[config.mk]
export PLATFORM = ihp-sg13g2
export DESIGN_NAME = ahblite_copy_master
export DESIGN_NICKNAME = d
export VERILOG_FILES = /design/src/rtl/ahb_pkg.sv /design/src/rtl/ahblite_copy_master.sv
export SDC_FILE = /design/constraint.sdc
export NUM_CORES = 1
export LEC_CHECK = 0
export ABC_CLOCK_PERIOD_IN_PS = 1600
export BUFFER_PORTS_ARGS = -buffer_cell sg13g2_buf_4
export CAP_MARGIN = 20
export CORE_MARGIN = 20
export CORE_UTILIZATION = 55
export DETAILED_ROUTE_END_ITERATION = 12
export GPL_TIMING_DRIVEN = 0
export HOLD_SLACK_MARGIN = 0.15
export PLACE_DENSITY = 0.94
export SYNTH_ARGS = -nofsm -noshare
export SYNTH_HDL_FRONTEND = slang
export SYNTH_SLANG_ARGS = --single-unit
[constraint.sdc]
create_clock -name HCLK -period 1.6 [get_ports HCLK]
set_input_delay 0.16 -clock HCLK [delete_from_list [all_inputs] [get_ports HCLK]]
set_output_delay 0.16 -clock HCLK [all_outputs]
set_load 0.02 [all_outputs]
[src/rtl/ahb_pkg.sv]
// rtl/ahb_pkg.sv - AHB-Lite transfer encodings and copy-master state enumeration
package ahb_pkg;

    localparam logic [1:0] HTRANS_IDLE   = 2'b00;
    localparam logic [1:0] HTRANS_NONSEQ = 2'b10;
    localparam logic [2:0] HSIZE_WORD    = 3'b010;
    localparam logic [2:0] HBURST_SINGLE = 3'b000;

    typedef enum logic [2:0] {
        IDLE,
        RD_A,
        RD_D,
        WR_A,
        WR_D,
        FIN
    } copy_state_t;

endpackage

[src/rtl/ahblite_copy_master.sv]
// rtl/ahblite_copy_master.sv - single-word AHB-Lite memory-to-memory copy engine
module ahblite_copy_master
    import ahb_pkg::*;
#(
    parameter int         LEN_W     = 16,
    parameter logic [3:0] HPROT_VAL = 4'b0011
) (
    input  logic             HCLK,
    input  logic             HRESETn,
    input  logic             start,
    input  logic [31:0]      src_addr,
    input  logic [31:0]      dst_addr,
    input  logic [LEN_W-1:0] len,
    output logic             busy,
    output logic             done,
    output logic             err,
    output logic [31:0]      HADDR,
    output logic [1:0]       HTRANS,
    output logic [2:0]       HSIZE,
    output logic [2:0]       HBURST,
    output logic [3:0]       HPROT,
    output logic             HMASTLOCK,
    output logic             HWRITE,
    output logic [31:0]      HWDATA,
    input  logic [31:0]      HRDATA,
    input  logic             HREADY,
    input  logic             HRESP
);

    copy_state_t      state_q;
    copy_state_t      state_d;
    logic [LEN_W-1:0] cnt_q;
    logic [31:0]      src_q;
    logic [31:0]      dst_q;
    logic [31:0]      hold_q;
    logic             err_q;

    assign HSIZE     = HSIZE_WORD;
    assign HBURST    = HBURST_SINGLE;
    assign HPROT     = HPROT_VAL;
    assign HMASTLOCK = 1'b0;
    assign err       = err_q;

    always_ff @(posedge HCLK or negedge HRESETn) begin
        if (!HRESETn) begin
            state_q <= IDLE;
        end else begin
            state_q <= state_d;
        end
    end

    // Bus outputs decode straight from state so reset clears them without a clock.
    always_comb begin
        state_d = state_q;
        HTRANS  = HTRANS_IDLE;
        HADDR   = '0;
        HWRITE  = 1'b0;
        HWDATA  = '0;
        busy    = 1'b0;
        done    = 1'b0;
        case (state_q)
            IDLE: begin
                if (start) begin
                    state_d = (len == '0) ? FIN : RD_A;
                end
            end
            RD_A: begin
                busy   = 1'b1;
                HTRANS = HTRANS_NONSEQ;
                HADDR  = src_q;
                if (HREADY) state_d = RD_D;
            end
            RD_D: begin
                busy = 1'b1;
                if (HREADY) state_d = HRESP ? FIN : WR_A;
            end
            WR_A: begin
                busy   = 1'b1;
                HTRANS = HTRANS_NONSEQ;
                HADDR  = dst_q;
                HWRITE = 1'b1;
                if (HREADY) state_d = WR_D;
            end
            WR_D: begin
                busy   = 1'b1;
                HWDATA = hold_q;
                if (HREADY) begin
                    if (HRESP || cnt_q == LEN_W'(1)) state_d = FIN;
                    else                              state_d = RD_A;
                end
            end
            FIN: begin
                done    = 1'b1;
                state_d = IDLE;
            end
            default: state_d = IDLE;
        endcase
    end

    // err latches on the first error cycle; the FSM waits for the HREADY half of the response.
    always_ff @(posedge HCLK or negedge HRESETn) begin
        if (!HRESETn) begin
            cnt_q  <= '0;
            src_q  <= '0;
            dst_q  <= '0;
            hold_q <= '0;
            err_q  <= 1'b0;
        end else begin
            case (state_q)
                IDLE: begin
                    if (start) begin
                        src_q <= {src_addr[31:2], 2'b00};
                        dst_q <= {dst_addr[31:2], 2'b00};
                        cnt_q <= len;
                        err_q <= 1'b0;
                    end
                end
                RD_D: begin
                    if (HRESP)       err_q  <= 1'b1;
                    else if (HREADY) hold_q <= HRDATA;
                end
                WR_D: begin
                    if (HRESP) begin
                        err_q <= 1'b1;
                    end else if (HREADY) begin
                        src_q <= src_q + 32'd4;
                        dst_q <= dst_q + 32'd4;
                        cnt_q <= cnt_q - LEN_W'(1);
                    end
                end
                default: ;
            endcase
        end
    end

endmodule

==> metrics.md, run 1 <==
| Metric | Value |
|---|---|
| Cell total after placement | `between 1000 and 1500` |
| Metal4 capacity usage during global routing | `0.0663` |
| Share of synthesized cell area in and, or, nand and nor gates | `0.268` |
| Hold Fails Final Rpt | `0` |
| Synthesis Warnings | `1` |
| Worst max-slew margin expressed relative to the limit | `0.830` |
| Worst Reg2Reg Path Length in Cells | `7` |
| Number of top-level pins | `~200` |
| Detail-routed net length per standard cell | `about 43 µm` |
| Share of the synthesized area in the top cell type | `0.415` |
| Share of synthesized area occupied by flip-flops and latches | `0.415` |
| Compound-Gate Fraction of Synth Area | `0.179` |
| Die ar. | `about 0.038 mm²` |
| Final Skew | `0.00898 ns` |
| Critical path launch point type | `flop` |
| Run status | `finished, violations left` |
| Violations in the final reports | `fanout limit, setup timing` |
| Antenna violations before repair | `0` |
| P&R area growth vs syn | `51.5%` |
| Number of cell rows | `40` |
| Pins Over Slew Limit | `0` |
| Clock edge transition at the registers on the reported setup and hold paths | `0.03 ns` |
| Number of standard cells after synthesis | `roughly 930` |
| Part of the power in the clock network | `0.149` |
| Final period util | `1.05` |
| Cell-internal power | `between 10 and 15 mW` |
| Post-Synthesis Cell Area | `between 0.01 and 0.015 mm²` |
| Count of input and output buffers | `around 180` |
| Proportion of layout cells with a drive suffix above 1 | `0.243` |
| Routing usage on Metal3 | `0.251` |
| Largest cells by area after synthesis | `sg13g2_dfrbpq_1 41%, sg13g2_o21ai_1 6.4%, sg13g2_nand2_1 6.2%` |
| Largest family of logic cells by synthesized area | `simple AND/OR/NAND/NOR gates` |
| Global routing Metal2 resource utilization | `0.440` |
| Crit path capture type | `flop` |
| Pleak | `roughly 460 nW` |
| Max-fanout violation count | `1` |
| Cell variety after synth | `32` |
| Sum of negative setup slack | `-0.324 ns` |
| Peak fanout along the critical path | `8` |
| Clock net sink count | `about 110` |
| Horizontal extent of the die | `roughly 200 µm` |
| Top achievable clock speed | `594 MHz` |
| N_taps | `0` |
| Required time worst endpoint | `1.78 ns` |
| Number of H-tree levels | `4` |
| Most used routing layer in global routing | `Metal2` |
| Slew @ Worst Pin | `about 0.43 ns` |
| Fraction of synthesized area in multiplexers | `0.0494` |
| Antenna cell count | `0` |
| Share of power burned in combinational logic | `0.443` |
| Total routing usage reported by global routing | `0.183` |
| CTS root buffer | `sg13g2_buf_8` |
| Non-Filler Instances | `1350` |
| Number of search-and-repair iterations in the first detailed-routing pass | `5` |
| Net Sw Power | `6.05 mW` |
| Total gr overflow | `0` |
| Core footprint | `0.0234 mm²` |
| Final Total Pwr | `roughly 16 mW` |
| Syn_area_per_cell | `about 14 µm²` |
| Worst reg2reg setup slack | `-0.08 ns` |
| Peak supply drop | `14.0 mV` |
| DR vias/cell | `roughly 8` |
| Clock tree from TritonCTS | `done` |
| DRC violation count after routing | `0` |
| Beginning of the critical path | `cnt_q[0]$_DFFE_PN0P_` |
| Worst hold endpoint | `dst_q[21]$_DFFE_PN0P_` |
| Total half-perimeter wirelength after legalization and detailed placement | `between 30000 and 40000 µm` |
| Routed wire length | `around 60000 µm` |
| Reg-to-Reg End | `cnt_q[15]$_DFFE_PN0P_` |
| Kind of critical path | `flop to flop` |
| Hold depth | `4` |
| Hold WC Path Type | `input port to flop` |
| Clock insertion delay at the later pin of the skew report | `0.31 ns` |
| Synthesized-area fraction occupied by xor and xnor cells | `0.00110` |
| Number of buffers created by CTS | `17` |
| Count of endpoints failing setup in the final report | `11` |
| Least setup slack across all paths after layout | `-0.0846 ns` |
| Cell area power density | `about 800 mW/mm²` |
| Min-Delay Startpoint | `dst_addr[21]` |
| CTS max path bufs | `2` |
| Share of total power consumed by net switching | `0.376` |
| Arrival time at the worst endpoint | `1.87 ns` |
| Drt first-iter violations | `1750` |
| Final min period | `1.68 ns` |
| Vias in the first global route | `roughly 9400` |
| Cell accounting for the most synthesized area | `sg13g2_dfrbpq_1` |
| # Max-Cap Violations | `0` |
| Maximum number of pins on one net before global-route repair | `17` |
| GPL Wtd Cong | `between 0.5 and 0.6` |
| Height of the die | `a little under 200 µm` |
| Starting utilization of the core area | `0.566` |
| Count of nets left with antenna violations after detail routing | `0` |
| Launch point of the worst reg-to-reg path | `cnt_q[0]$_DFFE_PN0P_` |
| Total number of vias | `about 11000` |
| Global-route wire length before repair | `approximately 77000 µm` |
| Final-stage net count | `roughly 1500` |
| Sequential share of power | `0.408` |
| Flop and latch count out of synthesis | `~110` |
| Hold Slack | `about 0.17 ns` |
| Filler instances | `around 640` |
==> cells by family (layout without fill, tap and decap cells) <==
family / Yosys count / in the layout
compound gates: 241 / 241
xor+xnor: 1 / 1
buf+inv: 152 / 557
flops: 112 / 112
mux: 36 / 36
other cells: 2 / 14
simple gates: 389 / 389
==> metal layers <==
metal | up-vias | wire (µm)
Metal5 | - | 1150
Metal2 | 4697 | 23300
Metal1 | 4156 | -
Metal3 | 1471 | 21600
Metal4 | 189 | 12300
==> stage by stage <==
step	setup slack [ns]	area, µm²	utilization
floorplan	0.227	13300	-
global placement	-0.0608	15900	0.680
detailed placement	-0.729	16500	0.706
CTS	0.00325	19400	0.832
global route	-0.0894	20000	0.858
finish	-0.0846	20000	0.858
==> state kept, by name (all words and copies together), names as in the netlist <==
register and flops:
hold_q 32, dst_q 30, src_q 30, cnt_q 16, state_q 3, err 1
==> area by class of cell <==
class / instances / area [µm²] / share of cell area
tie: 14 / 102 / 0.00507
clock buffer: 17 / 749 / 0.0374
inverter: 39 / 218 / 0.0109
timing repair buffer: 394 / 5750 / 0.287
multi-input combinational: 667 / 6690 / 0.334
sequential: 112 / 5490 / 0.274
buffer: 107 / 1050 / 0.0523
==> how the worst max path moves through the flow <==
stage,endpoint,slack [ns],depth (start not counted)
global placement,HWDATA[27],-0.06,9
floorplan,dst_q[31]$_DFFE_PN0P_,0.23,8
global route,cnt_q[15]$_DFFE_PN0P_,-0.09,7
CTS,HWDATA[12],0.003,11
detailed placement,HWDATA[20],-0.73,13
finish,cnt_q[15]$_DFFE_PN0P_,-0.08,7
==> cell usage in the layout, fill, tap and decap left out, drive strengths merged, types with 12 or more instances in the layout <==
cell,synthesis,routed
buf,113,410
nand2,113,113
dfrbpq,112,112
dlygate4sd3,0,108
o21ai,94,94
a21oi,88,88
and2,52,52
nor2,45,45
nand3,42,42
inv,39,39
mux2,36,36
a22oi,30,30
nor3,28,28
nand4,26,26
nor4,20,20
a21o,18,18
and4,12,12
==> worst max-delay path: stages, from the launching register on <==
cell             delay (ns)
sg13g2_dfrbpq_1        0.17
sg13g2_buf_1           0.15
sg13g2_nor2_1          0.37
sg13g2_nand4_1         0.23
sg13g2_buf_1           0.21
sg13g2_nor4_1          0.25
sg13g2_o21ai_1         0.11
sg13g2_nor2b_1         0.09
==> power by group through the flow <==
stage          Sequential, mW  Combinational (mW)  Clock [mW]
3_3_place_gp             6.28                5.01           0
2_1_floorplan            6.10                3.26           0
3_5_place_dp             6.32                5.52           0
6_report                 6.57                7.14        2.40
4_1_cts                  6.32                6.04        2.30
5_1_grt                  6.61                7.39        2.46
==> cells in the mapped netlist <==
cell,instances
sg13g2_xnor2_1,1
sg13g2_o21ai_1,94
sg13g2_a21o_1,18
sg13g2_buf_4,3
sg13g2_nand3b_1,11
sg13g2_or3_1,2
sg13g2_and4_1,12
sg13g2_nor4_2,4
sg13g2_a22oi_1,30
sg13g2_a221oi_1,11
sg13g2_or2_1,8
sg13g2_tiehi,1
sg13g2_buf_2,30
sg13g2_nor4_1,16
sg13g2_nand2b_1,11
sg13g2_a21oi_1,88
sg13g2_nor2_1,45
sg13g2_buf_8,2
sg13g2_or4_1,6
sg13g2_tielo,1
sg13g2_nor3_1,27
sg13g2_nand4_1,26
sg13g2_and2_1,52
sg13g2_nor3_2,1
sg13g2_inv_1,39
sg13g2_nand3_1,42
sg13g2_and3_1,8
sg13g2_dfrbpq_1,112
sg13g2_buf_1,78
sg13g2_mux2_1,36
sg13g2_nor2b_1,5
sg13g2_nand2_1,113
==> what timing repair did <==
action                                  in CTS  in global routing
pin swaps                                    1                  5
endpoints found under the setup margin     160                154
hold buffers                               105                  3
hold endpoints to repair                   103                  3
resized for setup                           78                 89
setup buffers                                6                 21
gates cloned                                 0                  0
(Power assumes the default switching activity.)
==> run 2: changes to the inputs <==
--- a/config.mk
+++ b/config.mk
@@ -5,7 +5,6 @@
 export SDC_FILE = /design/constraint.sdc
 export NUM_CORES = 1
 export LEC_CHECK = 0
-export ABC_CLOCK_PERIOD_IN_PS = 1600
 export BUFFER_PORTS_ARGS = -buffer_cell sg13g2_buf_4
 export CAP_MARGIN = 20
 export CORE_MARGIN = 20
@@ -13,6 +12,7 @@
 export DETAILED_ROUTE_END_ITERATION = 12
 export GPL_TIMING_DRIVEN = 0
 export HOLD_SLACK_MARGIN = 0.15
+export MAX_ROUTING_LAYER = Metal4
 export PLACE_DENSITY = 0.94
 export SYNTH_ARGS = -nofsm -noshare
 export SYNTH_HDL_FRONTEND = slang
==> run 2 against run 1 <==
The run still ends with fanout limit, setup timing unresolved. Critical path depth rose by 1. Die area did not move. Count of clock-buffer cells in the layout did not move. Highest routed layer is now Metal4. Design area barely moved. First-iteration DRC count fell by 7.4%. Final cell count barely moved. Fmax rose by 4.2%. Sequential power barely moved. Total power fell by 0.62%.
==> metrics.md, run 2 (same netlist as run 1, synthesis figures left out) <==
| Metric | Value |
|---|---|
| Clock edge transition at the registers on the reported setup and hold paths | `0.03 ns (about the same)` |
| CTS root buffer | `sg13g2_buf_8` |
| Most frequent cells in the layout | `192 x sg13g2_buf_4, 112 x sg13g2_nand2_1, 111 x sg13g2_buf_1` |
| Proportion of layout cells with a drive suffix above 1 | `0.246 (+0.00315)` |
| Final Total Pwr | `16.0 mW (-0.62%)` |
| N_taps | `0 (unchanged)` |
| Worst reg2reg setup slack | `-0.02 ns (+0.07 ns)` |
| Kind of critical path | `flop to flop` |
| Antenna violations before repair | `0 (unchanged)` |
| Top achievable clock speed | `619 MHz (+4.2%)` |
| Total number of vias | `10400 (-0.79%)` |
| Run status | `finished, violations left` |
| Cell area power density | `799 mW/mm² (-0.55%)` |
| P&R area growth vs syn | `51.4% (about the same)` |
| Clock insertion delay at the later pin of the skew report | `0.31 ns (about the same)` |
| Filler instances | `642 (-0.31%)` |
| Peak supply drop | `17.6 mV (+26%)` |
| Die ar. | `0.0381 mm² (unchanged)` |
| Violations in the final reports | `fanout limit, setup timing` |
| Clock tree from TritonCTS | `done` |
| Drt first-iter violations | `1621 (-7.4%)` |
| Number of H-tree levels | `4 (unchanged)` |
| GPL Wtd Cong | `0.753 (+26%)` |
| Number of cell rows | `40 (unchanged)` |
| Leading cell type in the layout, fill and taps excluded | `sg13g2_buf_4` |
| Horizontal extent of the die | `195 µm (unchanged)` |
| Multi-input logic area | `0.00669 mm² (unchanged)` |
| Core footprint | `0.0234 mm² (unchanged)` |
| Number of flip-flops under the largest register name | `32 (unchanged)` |
| Pins Over Slew Limit | `0 (unchanged)` |
| Count of nets left with antenna violations after detail routing | `0 (unchanged)` |
| Final-stage net count | `1468 (-0.068%)` |
| Final min period | `1.62 ns (-0.0680 ns)` |
| Starting utilization of the core area | `0.566 (unchanged)` |
| Final Skew | `0.00616 ns (-0.00283 ns)` |
| Slowest CP cell | `sg13g2_and4_1` |
| Required time worst endpoint | `1.77 ns (about the same)` |
| Number of buffers and inverters on the critical path | `3 (+1)` |
| Total gr overflow | `0 (unchanged)` |
| Registers with the highest flip-flop counts | `hold_q x32, dst_q x30, src_q x30` |
| Height of the die | `195 µm (unchanged)` |
| Hold WC Path Type | `input port to flop` |
| Total routing usage reported by global routing | `0.254 (+0.0711)` |
| Most frequent cell on the critical path | `sg13g2_buf_1` |
| Least setup slack across all paths after layout | `-0.0166 ns (+0.0680 ns)` |
| Clock net sink count | `112 (unchanged)` |
| Crit path capture type | `flop` |
| Hold Fails Final Rpt | `0 (unchanged)` |
| Antenna cell count | `0 (unchanged)` |
| Hold Slack | `0.173 ns (+0.000274 ns)` |
| Total half-perimeter wirelength after legalization and detailed placement | `34000 µm (unchanged)` |
| Number of search-and-repair iterations in the first detailed-routing pass | `5 (unchanged)` |
| Pleak | `458 nW (+0.49%)` |
| Sequential standard cell area | `0.00549 mm² (about the same)` |
| Cells along the critical path | `buf_1, buf_1, and4_1, nand2_1, nor4_2, buf_2, nand3_1, a221oi_1` |
| Detail-routed net length per standard cell | `42.5 µm (-1.8%)` |
| Final period util | `1.01 (-0.0425)` |
| # Max-Cap Violations | `0 (unchanged)` |
| Maximum number of pins on one net before global-route repair | `17 (unchanged)` |
| Arrival time at the worst endpoint | `1.78 ns (-0.09 ns)` |
| Max-fanout violation count | `1 (unchanged)` |
| Count of input and output buffers | `178 (unchanged)` |
| Worst max-slew margin expressed relative to the limit | `0.828 (-0.00202)` |
| Number of top-level pins | `198 (unchanged)` |
| DRC violation count after routing | `0 (unchanged)` |
| Reg with most FFs | `hold_q` |
| Slowest Stage Delay on Critical Path | `0.29 ns (-0.08 ns)` |
| Count of endpoints failing setup in the final report | `5 (-6)` |
| Number of buffers created by CTS | `17 (unchanged)` |
| Vias in the first global route | `9473 (+0.57%)` |
| Global-route wire length before repair | `77300 µm (+0.29%)` |
| Top Family by Delay on Critical Path | `simple AND/OR/NAND/NOR gates` |
| CTS max path bufs | `2 (unchanged)` |
| Utilization after layout | `0.857 (about the same)` |
| Peak fanout along the critical path | `8 (unchanged)` |
| Critical path launch point type | `flop` |
| DR vias/cell | `7.73 (-0.72%)` |
| Slew @ Worst Pin | `0.431 ns (+0.00506 ns)` |
| Routed wire length | `57300 µm (-1.9%)` |
==> run 2: cell types whose count changed in the layout (fill, tap and decap cells not counted), sizes merged <==
cell,delta
buf,-1
==> run 2: timing repair <==
action                                  in CTS  in global routing
pin swaps                                    1                  5
gates resized for setup                     78                 92
hold buffers                               105                  3
hold endpoints to repair                   103                  3
setup buffers                                6                 20
endpoints found under the setup margin     160                155
==> run 2: worst min-delay path: stages <==
cell and delay (ns):
sg13g2_buf_4 0.07, sg13g2_nand3b_1 0.11, sg13g2_o21ai_1 0.06, sg13g2_a221oi_1 0.04
==> run 2: metal layers <==
layer   global-route usage  wire length (µm)  up-vias
Metal5                   -                 0        -
Metal4              0.0644             11800        0
Metal3               0.255             22300     1488
Metal2               0.442             23200     4776
Metal1                   -                 -     4166
==> run 2: cell type report <==
type,instances,share of cell area
multi-input cells,667,0.334
plain buffers,107,0.0535
tie cells,14,0.00507
flip-flops and latches,112,0.274
inverters,39,0.0109
repair buffers,393,0.285
clock buffers,17,0.0374
==> run 2: power by group <==
group / internal (mW) / total, mW / switching [mW]
Clock: 1.50 / 2.40 / 0.895
Combinational: 2.90 / 7.06 / 4.16
Sequential: 5.65 / 6.55 / 0.902
Total: 10.1 / 16.0 / 5.96
==> run 2: per-stage QoR <==
stage | cells | TNS [ns] | instance area [µm²] | setup WS [ns]
after global placement | 1123 | -1.45 | 15900 | -0.0608
after CTS | 1331 | 0 | 19400 | 0.00325
final | 1349 | -0.0494 | 20000 | -0.0166
after floorplan | 945 | 0 | 13300 | 0.227
after detailed placement | 1205 | -44.24 | 16500 | -0.729
after global routing | 1349 | -0.739 | 20000 | -0.0846
==> run 2: path summary, 6_finish.rpt <==
kind / from / to / cells after the start
min reg2reg: err$_DFFE_PN0P_ / err$_DFFE_PN0P_ / 2
min in group asynchronous: HRESETn / src_q[30]$_DFFE_PN0P_ / 3
min: dst_addr[21] / dst_q[21]$_DFFE_PN0P_ / 4
max in group asynchronous: HRESETn / cnt_q[12]$_DFFE_PN0P_ / 6
max: dst_q[14]$_DFFE_PN0P_ / dst_q[31]$_DFFE_PN0P_ / 8
max reg2reg: dst_q[14]$_DFFE_PN0P_ / dst_q[31]$_DFFE_PN0P_ / 8
